**config.mk**
```make
export PLATFORM = ihp-sg13g2
export DESIGN_NAME = deserializer
export DESIGN_NICKNAME = d
export VERILOG_FILES = /design/src/rtl/deserializer_pkg.sv /design/src/rtl/deserializer.sv
export SDC_FILE = /design/constraint.sdc
export NUM_CORES = 1
export LEC_CHECK = 0
export ABC_AREA = 1
export BUFFER_PORTS_ARGS = -buffer_cell sg13g2_buf_4
export CORE_UTILIZATION = 25
export CTS_BUF_LIST = sg13g2_buf_4
export DETAILED_ROUTE_END_ITERATION = 12
export GPL_ROUTABILITY_DRIVEN = 0
export GPL_TIMING_DRIVEN = 0
export SETUP_SLACK_MARGIN = 0.3
export SYNTH_ARGS = -nofsm -noshare
export SYNTH_HDL_FRONTEND = slang
export SYNTH_SLANG_ARGS = --single-unit
```
**constraint.sdc**
```tcl
create_clock -name clk -period 2.1 [get_ports clk]
set_input_delay 0.105 -clock clk [delete_from_list [all_inputs] [get_ports clk]]
set_output_delay 0.105 -clock clk [all_outputs]
set_load 0.005 [all_outputs]
```
**src/rtl/deserializer_pkg.sv**
```systemverilog
// Shared definitions for the serial link: the FSM state type and the line
// levels used by both the serializer and the deserializer.
//   IDLE_LEVEL  : level of the line when no frame is in flight
//   START_LEVEL : level of the start bit that opens a frame
//   STOP_LEVEL  : level of the stop bit that closes a frame
package deserializer_pkg;

  // Frame phases, shared by both ends of the link.
  typedef enum logic [1:0] {
    IDLE = 2'd0,
    DATA = 2'd1,
    STOP = 2'd2
  } state_t;

  localparam logic IDLE_LEVEL  = 1'b1;
  localparam logic START_LEVEL = 1'b0;
  localparam logic STOP_LEVEL  = 1'b1;

endpackage

```
**src/rtl/deserializer.sv**
```systemverilog
// Deserializer: recovers framed words from a serial line sampled once per
// clk (no oversampling, no synchronizer). Frame: start bit (0), DATA_BITS
// payload bits LSB first, stop bit (1).
// Ports:
//   clk, rst   : clock, synchronous active-high reset (highest priority)
//   sin        : serial line, idle high
//   data       : last committed word
//   valid      : data holds a word not yet taken by the consumer
//   ack        : consumer takes data in a cycle where valid and ack are high
//   frame_err  : one-cycle pulse when a stop bit is sampled low
//   overrun    : sticky, set when a finished word had to be dropped
module deserializer
  import deserializer_pkg::*;
#(
  parameter int DATA_BITS = 8
) (
  input  logic                 clk,
  input  logic                 rst,
  input  logic                 sin,
  output logic [DATA_BITS-1:0] data,
  output logic                 valid,
  input  logic                 ack,
  output logic                 frame_err,
  output logic                 overrun
);

  localparam int CNT_W = $clog2(DATA_BITS + 1);
  localparam logic [CNT_W-1:0] LAST_BIT = CNT_W'(DATA_BITS - 1);
  localparam logic [CNT_W-1:0] CNT_ONE  = CNT_W'(1);

  state_t               state_r;
  state_t               next_state_s;
  logic [CNT_W-1:0]     bit_cnt_r;
  logic [DATA_BITS-1:0] shift_r;
  logic [DATA_BITS-1:0] data_r;
  logic                 valid_r;
  logic                 frame_err_r;
  logic                 overrun_r;
  logic                 commit_s;
  logic                 bad_stop_s;
  logic                 take_s;
  logic                 drop_s;

  // Next-state decode plus the stop-bit verdict for the current sample.
  always_comb begin
    next_state_s = state_r;
    commit_s     = 1'b0;
    bad_stop_s   = 1'b0;
    case (state_r)
      IDLE: begin
        if (sin == START_LEVEL) begin
          next_state_s = DATA;
        end else begin
          next_state_s = IDLE;
        end
      end
      DATA: begin
        // The counter shows how many payload bits were already taken.
        if (bit_cnt_r == LAST_BIT) begin
          next_state_s = STOP;
        end else begin
          next_state_s = DATA;
        end
      end
      STOP: begin
        next_state_s = IDLE;
        if (sin == STOP_LEVEL) begin
          commit_s   = 1'b1;
        end else begin
          bad_stop_s = 1'b1;
        end
      end
      default: next_state_s = IDLE;
    endcase
  end

  // Consumer handshake and the drop decision: a finished word is lost only
  // if the previous one is still held and is not being taken this cycle.
  always_comb begin
    take_s = valid_r & ack;
    drop_s = commit_s & valid_r & ~ack;
  end

  // State register.
  always_ff @(posedge clk) begin
    if (rst) begin
      state_r <= IDLE;
    end else begin
      state_r <= next_state_s;
    end
  end

  // Bit counter and payload shift register; bits enter from the MSB side
  // so the first payload bit ends at position 0.
  always_ff @(posedge clk) begin
    if (rst) begin
      bit_cnt_r <= {CNT_W{1'b0}};
      shift_r   <= {DATA_BITS{1'b0}};
    end else begin
      case (state_r)
        IDLE: begin
          if (sin == START_LEVEL) begin
            bit_cnt_r <= {CNT_W{1'b0}};
          end
        end
        DATA: begin
          shift_r   <= {sin, shift_r[DATA_BITS-1:1]};
          bit_cnt_r <= bit_cnt_r + CNT_ONE;
        end
        default: begin
          bit_cnt_r <= bit_cnt_r;
        end
      endcase
    end
  end

  // Output registers: commit, handshake, error pulse and sticky overrun.
  always_ff @(posedge clk) begin
    if (rst) begin
      data_r      <= {DATA_BITS{1'b0}};
      valid_r     <= 1'b0;
      frame_err_r <= 1'b0;
      overrun_r   <= 1'b0;
    end else begin
      frame_err_r <= bad_stop_s;
      if (commit_s && !drop_s) begin
        // Also covers a commit in the same cycle as an accepting ack.
        data_r  <= shift_r;
        valid_r <= 1'b1;
      end else if (take_s) begin
        valid_r <= 1'b0;
      end
      if (drop_s) begin
        overrun_r <= 1'b1;
      end
    end
  end

  assign data      = data_r;
  assign valid     = valid_r;
  assign frame_err = frame_err_r;
  assign overrun   = overrun_r;

endmodule
```
==> results of run 1 <==
## flip-flops by register name, summed over array words and instances (netlist names)
signal	count
data	8
frame_err	1
state_r	2
overrun	1
shift_r	8
valid	1
bit_cnt_r	4
## logic make-up after synthesis
kind of cell | after synthesis | synth area share [%]
AOI/OAI and AO/OA | 20 | 8.69
buffers and inverters | 19 | 8.17
DFF | 25 | 58.6
other | 1 | 0.348
and+or+nand+nor | 60 | 24.2
## through the flow
step | area (µm²) | setup WS (ns) | utilization [%] | power (mW)
after floorplan | 2260 | 1.29 | - | 0.705
after global placement | 2470 | 1.19 | 31.3 | 0.716
after detailed placement | 2490 | 0.977 | 31.5 | 0.718
after CTS | 2580 | 0.961 | 32.7 | 0.918
after global routing | 2580 | 0.882 | 32.7 | 0.945
final | 2580 | 0.988 | 32.7 | 0.907
## power groups by stage
stage	logic (mW)	registers [mW]	clock network (mW)
after global placement	0.0424	0.674	0
final	0.0440	0.666	0.198
after CTS	0.0439	0.665	0.209
after floorplan	0.0325	0.673	0
after global routing	0.0501	0.665	0.229
after detailed placement	0.0437	0.674	0
## layout by cell type (no fill, tap or decap), drive strengths merged
master,n
nand3,3
dfrbpq,25
nand4,1
nor2,28
inv,19
nand2,23
a21oi,11
buf,25
nor3,1
tiehi,25
nor2b,2
o21ai,9
nor4,2
## metal layers
metal	share of wire (%)	track usage, %
Metal4	0.64	0
Metal5	0	0
Metal3	40	3.99
Metal2	59	7.98
## worst paths after layout
check             start      end  slack, ns  cells after the start
min reg2reg     overrun  overrun       0.30                      2
min                 rst  overrun       0.06                      2
max          state_r[0]  data[7]       0.99                      8
max reg2reg  state_r[0]  data[7]       0.99                      8
## worst register-to-register path: stages, from the launching register on
cell and delay, ns:
dfrbpq_1 0.25, inv_8 0.04, nand3_1 0.08, nor2_2 0.18, buf_8 0.13, buf_1 0.17
nand2_2 0.08, nand2_2 0.04, nor2_2 0.03
## layout make-up
class                      count  area, µm²  area share, %
buffer                         3       70.8           2.75
clock buffer                   5       72.6           2.82
clock inverter                 3       16.3          0.634
inverter                      16       99.8           3.87
multi-input combinational     80        686           26.6
sequential                    25       1220           47.5
tie                           25        181           7.04
timing repair buffer          17        225           8.73
==> run summary, run 1 <==
status - complete, no violations
P_sw - 0.139 mW
Switching Share - 15.3%
setup bufs post-CTS - 0
TritonCTS clock tree - built
vias per inst - 4.69
Slowest cell on crit path - dfrbpq_1
final setup vio count - 0
wire per inst - 17.0 µm
GRT Total Usage - 2.87%
core box area - 0.00789 mm²
unrepaired setup endpoints after global routing - false
Final Hold Fails - 0
area of the mapped netlist - 0.00209 mm²
Data required, critical path - 2.18 ns
Die ar. - 0.0160 mm²
# diodes - 0
Top Ports - 15
CP Cell Sequence - inv_8, nand3_1, nor2_2, buf_8, buf_1, nand2_2, nand2_2, nor2_2
largest net degree at the start of global routing - 9
drt initial violations - 34
worst skew pair latency - 0.20 ns
remaining antenna violation count - 0
post-synth top area cell - dfrbpq_1
root buffer cell - buf_4
post-synth cell types - 17
share of the synthesized area in the top cell type - 58.6%
Setup TNS - 0 ns
initial core utilization - 26.5%
Slew Limit Headroom - 92.0%
Post-CTS Hold Fix Bufs - 0
worst min path class - primary input to flop
Area Growth Syn to Fin - 23.4%
Crit Path Max Fanout - 8
hpwl dp - 2320 µm
wl on Metal2 - 1750 µm
Flop pwr share - 73.4%
total grt overflow - 0
H-tree levels - 2
leakage - 342 nW
chip width - 126 µm
vias in the first global route - 854
startpoint types - flop
initial antenna violation count - 0
P per Cell Area - 352 mW/mm²
Yosys reg bits - 25
Fmax - 0.899 GHz
Row Count - 23
Max rail drop VDD - 0.000996 V
worst-case clock buffer depth - 2
WL Metal4 - 19 µm
Cells after DPL - 166
endpoint class of the critical path - flop
fin crit period - 1.11 ns
Worst Setup Path Type - flop to flop
final worst-path cycle share - 53.0%
Slew Limit Fails - 0
chip height - 126 µm
first-pass GRT wire length - 4890 µm
Pre-antenna DRT Iters - 4
Tap Count - 0
sequential fraction of the synthesis area - 58.6%
Pint - 0.768 mW
# nets final - 177
top_reg_cell synth - dfrbpq_1
MaxCap Viol Count - 0
Fin Hold WS - 0.0569 ns
YS warnings - 1
routed wl Metal3 - 1190 µm
Syn Inst Count - 125
Num CTS Buffers - 5
Crit path largest cell delay - 0.25 ns
final clock skew - 0.00346 ns
CTS clk-pin slew, worst paths - 0.05 ns
Tightest Pin Transition - 0.200 ns
Top Family by Delay on Critical Path - simple AND/OR/NAND/NOR gates
most common cell in the synthesized netlist - dfrbpq_1
Sink Count - 25
routed vias - 816
WP buf/inv - 3
quantity of I/O buffers inserted on ports - 14
pins over their fanout limit - 0
Finished Layout Cells - 174
WP data arrival - 1.20 ns
Fillers - 524
drt drc - 0
clock power share - 21.8%
Synth area leaders - dfrbpq_1, nand2_1, nor2_1
Routed Wire Length - 2950 µm
post-synthesis average cell area - 16.7 µm²
Gate power share - 4.8%
share of cells above drive strength 1 - 20.7%
Post-CTS Resized - 0
list of most frequent post-synthesis cells - dfrbpq_1, nand2_1, nor2_1
Note: power is estimated with default switching activity, not from simulation.
==> inputs of run 2 (changes only) <==
==> constraint.sdc (replaced) <==
create_clock -name clk -period 1.15 [get_ports clk]
set_input_delay 0.0575 -clock clk [delete_from_list [all_inputs] [get_ports clk]]
set_output_delay 0.0575 -clock clk [all_outputs]
set_load 0.005 [all_outputs]
==> run summary, run 2 (synthesized netlist as in run 1, its figures left out) <==
status - complete, no violations (unchanged)
quantity of I/O buffers inserted on ports - 14 (unchanged)
chip width - 126 µm (unchanged)
leakage - 335 nW (was 342 nW)
final worst-path cycle share - 74.5% (was 53.0%)
commonest cells after routing, fill and taps aside - tiehi, dfrbpq_1, nand2_1, buf_4, inv_1 (was dfrbpq_1, tiehi, nand2_1)
Setup TNS - 0 ns (unchanged)
Area Growth Syn to Fin - 30.8% (was 23.4%)
Die ar. - 0.0160 mm² (unchanged)
pins over their fanout limit - 0 (unchanged)
worst skew pair latency - 0.20 ns (about the same)
routed vias - 843 (was 816)
FF+latch area - 0.00123 mm² (was 0.00122 mm²)
Top Ports - 15 (unchanged)
chip height - 126 µm (unchanged)
core box area - 0.00789 mm² (unchanged)
initial core utilization - 26.5% (unchanged)
clock power share - 21.6% (was 21.8%)
Pre-antenna DRT Iters - 4 (unchanged)
most common cell after layout, fill and taps aside - tiehi
worst min path class - primary input to flop (unchanged)
wire per inst - 17.1 µm (was 17.0 µm)
drt initial violations - 31 (was 34)
P_sw - 0.256 mW (was 0.139 mW)
Row Count - 23 (unchanged)
Crit Path Max Fanout - 8 (unchanged)
Num CTS Buffers - 5 (unchanged)
largest net degree at the start of global routing - 9 (unchanged)
total grt overflow - 0 (unchanged)
Tightest Pin Transition - 0.195 ns (was 0.200 ns)
Switching Share - 15.4% (was 15.3%)
root buffer cell - buf_4 (unchanged)
Fmax - 1.17 GHz (was 0.899 GHz)
drt drc - 0 (unchanged)
share of cells above drive strength 1 - 25.4% (was 20.7%)
Worst Setup Path Type - flop to flop (unchanged)
# nets final - 184 (was 177)
remaining antenna violation count - 0 (unchanged)
final clock skew - 0.00369 ns (was 0.00346 ns)
Max rail drop VDD - 0.00348 V (was 0.000996 V)
Flop pwr share - 72.9% (was 73.4%)
Total Power - 1.67 mW (was 0.907 mW)
fin crit period - 0.857 ns (was 1.11 ns)
vias in the first global route - 867 (was 854)
endpoint class of the critical path - flop (unchanged)
CTS clk-pin slew, worst paths - 0.05 ns (about the same)
TritonCTS clock tree - built (unchanged)
Sink Count - 25 (unchanged)
Slew Limit Fails - 0 (unchanged)
Pint - 1.41 mW (was 0.768 mW)
vias per inst - 4.66 (was 4.69)
Gate power share - 5.5% (was 4.8%)
hpwl dp - 2320 µm (unchanged)
Data required, critical path - 1.24 ns (was 2.18 ns)
unrepaired setup endpoints after global routing - true (was false)
setup slack, reg-to-reg - 0.29 ns (was 0.99 ns)
WP data arrival - 0.94 ns (was 1.20 ns)
initial antenna violation count - 0 (unchanged)
H-tree levels - 2 (unchanged)
startpoint types - flop (unchanged)
GRT Total Usage - 2.93% (was 2.87%)
# diodes - 0 (unchanged)
footprint of the multi-input gates - 697 µm² (was 686 µm²)
Slew Limit Headroom - 92.2% (was 92.0%)
worst-case clock buffer depth - 2 (unchanged)
first-pass GRT wire length - 5000 µm (was 4890 µm)
Final Hold Fails - 0 (unchanged)
Fillers - 521 (was 524)
Routed Wire Length - 3100 µm (was 2950 µm)
Tap Count - 0 (unchanged)
final setup vio count - 0 (unchanged)
P per Cell Area - 611 mW/mm² (was 352 mW/mm²)
MaxCap Viol Count - 0 (unchanged)
[run 2: changes by cell type in the layout (fill, tap and decap cells not counted), sizes merged]
| cell | previous run | this run |
|---|---|---|
| dlygate4sd3 | 0 | 2 |
| buf | 25 | 30 |
[run 2: critical path: stages, from the launching register on]
cell	delay (ns)
dfrbpq_2	0.22
inv_8	0.03
nand3_1	0.09
nor2_2	0.12
buf_8	0.11
buf_16	0.07
nand2_2	0.04
nand2_2	0.03
nor2_2	0.03
[run 2: worst paths after layout]
kind,startpoint,endpoint,depth (start not counted)
hold reg to reg,overrun,overrun,2
setup reg to reg,state_r[0],data[7],8
hold / removal,sin,frame_err,2
setup / recovery,state_r[0],data[7],8
[run 2: power by group through the flow]
stage          Sequential (mW)  Combinational, mW  Clock [mW]
2_1_floorplan             1.23             0.0593           0
3_3_place_gp              1.23             0.0774           0
3_5_place_dp              1.23             0.0798           0
4_1_cts                   1.21             0.0857       0.380
5_1_grt                   1.22              0.103       0.419
6_report                  1.22             0.0918       0.361
[run 2: timing repair]
action,in CTS,in global routing
setup buffers,4,1
pin swaps,3,2
hold endpoints to repair,1,1
hold buffers,1,1
endpoints found under the setup margin,15,14
resized for setup,8,8
[run 2: final cells by class]
class	count	area share, %
repair buffers	24	13.4
multi-input cells	80	25.5
flip-flops and latches	25	45.0
clock inverters	3	0.598
clock buffers	5	2.66
plain buffers	3	2.59
tie cells	25	6.64
inverters	16	3.65
[run 2: layer usage]
metal | up-vias | track usage (%) | routed length, µm
Metal5 | - | 0 | 0
Metal4 | 0 | 0 | 23
Metal3 | 6 | 4.03 | 1210
Metal2 | 338 | 8.22 | 1870
Metal1 | 499 | - | -
[run 2: through the flow]
step | utilization, % | area, µm² | hold slack, ns | instances | worst slack (ns)
finish | 34.6 | 2730 | 0.0166 | 181 | 0.293
global route | 34.6 | 2730 | 0.00249 | 181 | 0.242
CTS | 33.6 | 2650 | 0.00238 | 179 | 0.288
detailed placement | 31.5 | 2490 | 0.214 | 166 | 0.0272
global placement | 31.3 | 2470 | 0.212 | 163 | 0.239
floorplan | - | 2260 | 0.110 | 149 | 0.345
==> inputs of run 3 (changes only) <==
==> constraint.sdc (replaced) <==
create_clock -name clk -period 0.81 [get_ports clk]
set_input_delay 0.0405 -clock clk [delete_from_list [all_inputs] [get_ports clk]]
set_output_delay 0.0405 -clock clk [all_outputs]
set_load 0.005 [all_outputs]
==> run summary, run 3 (synthesized netlist as in run 1, its figures left out) <==
Num CTS Buffers - 5 (unchanged)
Fin Hold WS - -0.00826 ns (was 0.0166 ns)
Row Count - 23 (unchanged)
worst hold path stage count - 2 (unchanged)
final clock skew - 0.00219 ns (was 0.00369 ns)
Area Growth Syn to Fin - 46.3% (was 30.8%)
MaxCap Viol Count - 0 (unchanged)
Worst Setup Path Type - flop to flop (unchanged)
status - complete, but fails checks (was complete, no violations)
total grt overflow - 0 (unchanged)
final worst-path cycle share - 103% (was 74.5%)
core box area - 0.00789 mm² (unchanged)
CP Cell Sequence - inv_8, nand3_1, nor2_2, buf_8, buf_16, nand2_2, nand2_2, nor2_2 (unchanged)
Crit path largest cell delay - 0.22 ns (about the same)
unrepaired setup endpoints after global routing - true (unchanged)
commonest cells after routing, fill and taps aside - tiehi, nand2_1, inv_1, buf_1 (was tiehi, dfrbpq_1, nand2_1, buf_4, inv_1)
startpoint types - flop (unchanged)
leakage - 323 nW (was 335 nW)
hold wc startpoint - rst (was sin)
Pint - 2.03 mW (was 1.41 mW)
wire per inst - 16.5 µm (was 17.1 µm)
share of cells above drive strength 1 - 35.0% (was 25.4%)
Cells after DPL - 166 (unchanged)
P_sw - 0.374 mW (was 0.256 mW)
first-pass GRT wire length - 5500 µm (was 5000 µm)
WP depth - 8 (unchanged)
Tap Count - 0 (unchanged)
Max rail drop VDD - 0.00647 V (was 0.00348 V)
hpwl dp - 2170 µm (was 2320 µm)
chip width - 126 µm (unchanged)
Flop pwr share - 72.0% (was 72.9%)
chip height - 126 µm (unchanged)
final worst slack - -0.0217 ns (was 0.293 ns)
clock power share - 21.2% (was 21.6%)
drt initial violations - 26 (was 31)
worst min path class - primary input to flop (unchanged)
pins over their fanout limit - 0 (unchanged)
Top Family by Delay on Critical Path - simple AND/OR/NAND/NOR gates (unchanged)
Fmax - 1.20 GHz (was 1.17 GHz)
WP data arrival - 0.92 ns (was 0.94 ns)
root buffer cell - buf_4 (unchanged)
largest net degree at the start of global routing - 9 (unchanged)
Reg-to-Reg Start - state_r[0] (unchanged)
Die ar. - 0.0160 mm² (unchanged)
fin crit period - 0.832 ns (was 0.857 ns)
most common cell after layout, fill and taps aside - tiehi (unchanged)
CTS clk-pin slew, worst paths - 0.05 ns (about the same)
Tightest Pin Transition - 0.190 ns (was 0.195 ns)
vias per inst - 4.77 (was 4.66)
Routed Wire Length - 3260 µm (was 3100 µm)
Area after DPL - 0.00252 mm² (was 0.00249 mm²)
P per Cell Area - 786 mW/mm² (was 611 mW/mm²)
H-tree levels - 2 (unchanged)
Slew Limit Fails - 0 (unchanged)
drt drc - 0 (unchanged)
worst-case clock buffer depth - 2 (unchanged)
vias in the first global route - 1011 (was 867)
Pre-antenna DRT Iters - 4 (unchanged)
setup slack, reg-to-reg - -0.02 ns (was 0.29 ns)
initial antenna violation count - 0 (unchanged)
quantity of I/O buffers inserted on ports - 14 (unchanged)
Post-Layout Inst Area - 0.00306 mm² (was 0.00273 mm²)
WP buf/inv - 3 (unchanged)
Switching Share - 15.6% (was 15.4%)
# nets final - 200 (was 184)
remaining antenna violation count - 0 (unchanged)
# diodes - 0 (unchanged)
Sink Count - 25 (unchanged)
initial core utilization - 26.5% (unchanged)
Data required, critical path - 0.90 ns (was 1.24 ns)
final setup vio count - 6 (was 0)
failing checks - negative hold slack, negative setup slack
Crit Path Max Fanout - 8 (unchanged)
R2R Path End - data[7] (unchanged)
hold path endpoint - state_r[0] (was frame_err)
worst reg2reg path depth - 8 (unchanged)
Finished Layout Cells - 197 (was 181)
Slowest cell on crit path - dfrbpq_2 (unchanged)
Top Ports - 15 (unchanged)
Final Hold Fails - 2 (was 0)
endpoint class of the critical path - flop (unchanged)
routed vias - 940 (was 843)
Setup TNS - -0.0950 ns (was 0 ns)
GRT Total Usage - 3.04% (was 2.93%)
Slew Limit Headroom - 92.4% (was 92.2%)
Gate power share - 6.8% (was 5.5%)
TritonCTS clock tree - built (unchanged)
worst skew pair latency - 0.19 ns (was 0.20 ns)
[run 3: area by class of cell]
cell class,instances,area (µm²)
Clock inverter,3,16.3
Timing Repair Buffer,40,606
Multi-Input combinational cell,80,762
Sequential cell,25,1250
Inverter,16,99.8
Buffer,3,70.8
Tie cell,25,181
Clock buffer,5,72.6
Fill cell,501,4830
[run 3: worst max-delay path by stage]
stage                  to  startpoint  slack (ns)
2_1_floorplan     data[7]  state_r[0]        0.03
4_1_cts           data[4]  state_r[0]       0.004
3_3_place_gp      data[7]  state_r[0]       -0.07
6_report          data[7]  state_r[0]       -0.02
5_1_grt        shift_r[7]  state_r[1]       -0.07
3_5_place_dp      data[7]  state_r[0]       -0.27
[run 3: timing repair]
| item | 4_1_cts | 5_1_grt |
|---|---|---|
| setup buffers | 20 | 2 |
| gates resized for setup | 36 | 10 |
| endpoints found under the hold margin | 4 | 3 |
| pin swaps | 5 | 9 |
| setup endpoints to repair | 35 | 36 |
[run 3: metrics by stage]
| stage | setup slack [ns] | utilization, % | power [mW] |
|---|---|---|---|
| floorplan | 0.0272 | - | 1.84 |
| global placement | -0.0682 | 31.7 | 1.87 |
| detailed placement | -0.267 | 31.9 | 1.87 |
| CTS | 0.00428 | 37.8 | 2.42 |
| global route | -0.0698 | 38.7 | 2.49 |
| finish | -0.0217 | 38.7 | 2.40 |
[run 3: worst reg2reg max path: cells and delay by family (launching register included)]
kind                   cells  stage delay [ns]
buffers and inverters      3             0.21
AND/OR/NAND/NOR            5             0.30
flip-flops                 1             0.22
[run 3: per-layer routing]
| metal | GRT usage [%] | up-vias | wire, µm |
|---|---|---|---|
| Metal5 | 0 | - | 0 |
| Metal4 | 0 | 0 | 45 |
| Metal3 | 4.19 | 15 | 1260 |
| Metal2 | 8.49 | 397 | 1950 |
| Metal1 | - | 528 | - |
[run 3: power groups by stage]
stage | sequential (mW) | combinational, mW | clock [mW]
floorplan | 1.75 | 0.0914 | 0
global placement | 1.75 | 0.117 | 0
detailed placement | 1.75 | 0.121 | 0
CTS | 1.73 | 0.156 | 0.536
global route | 1.73 | 0.180 | 0.586
finish | 1.73 | 0.163 | 0.509
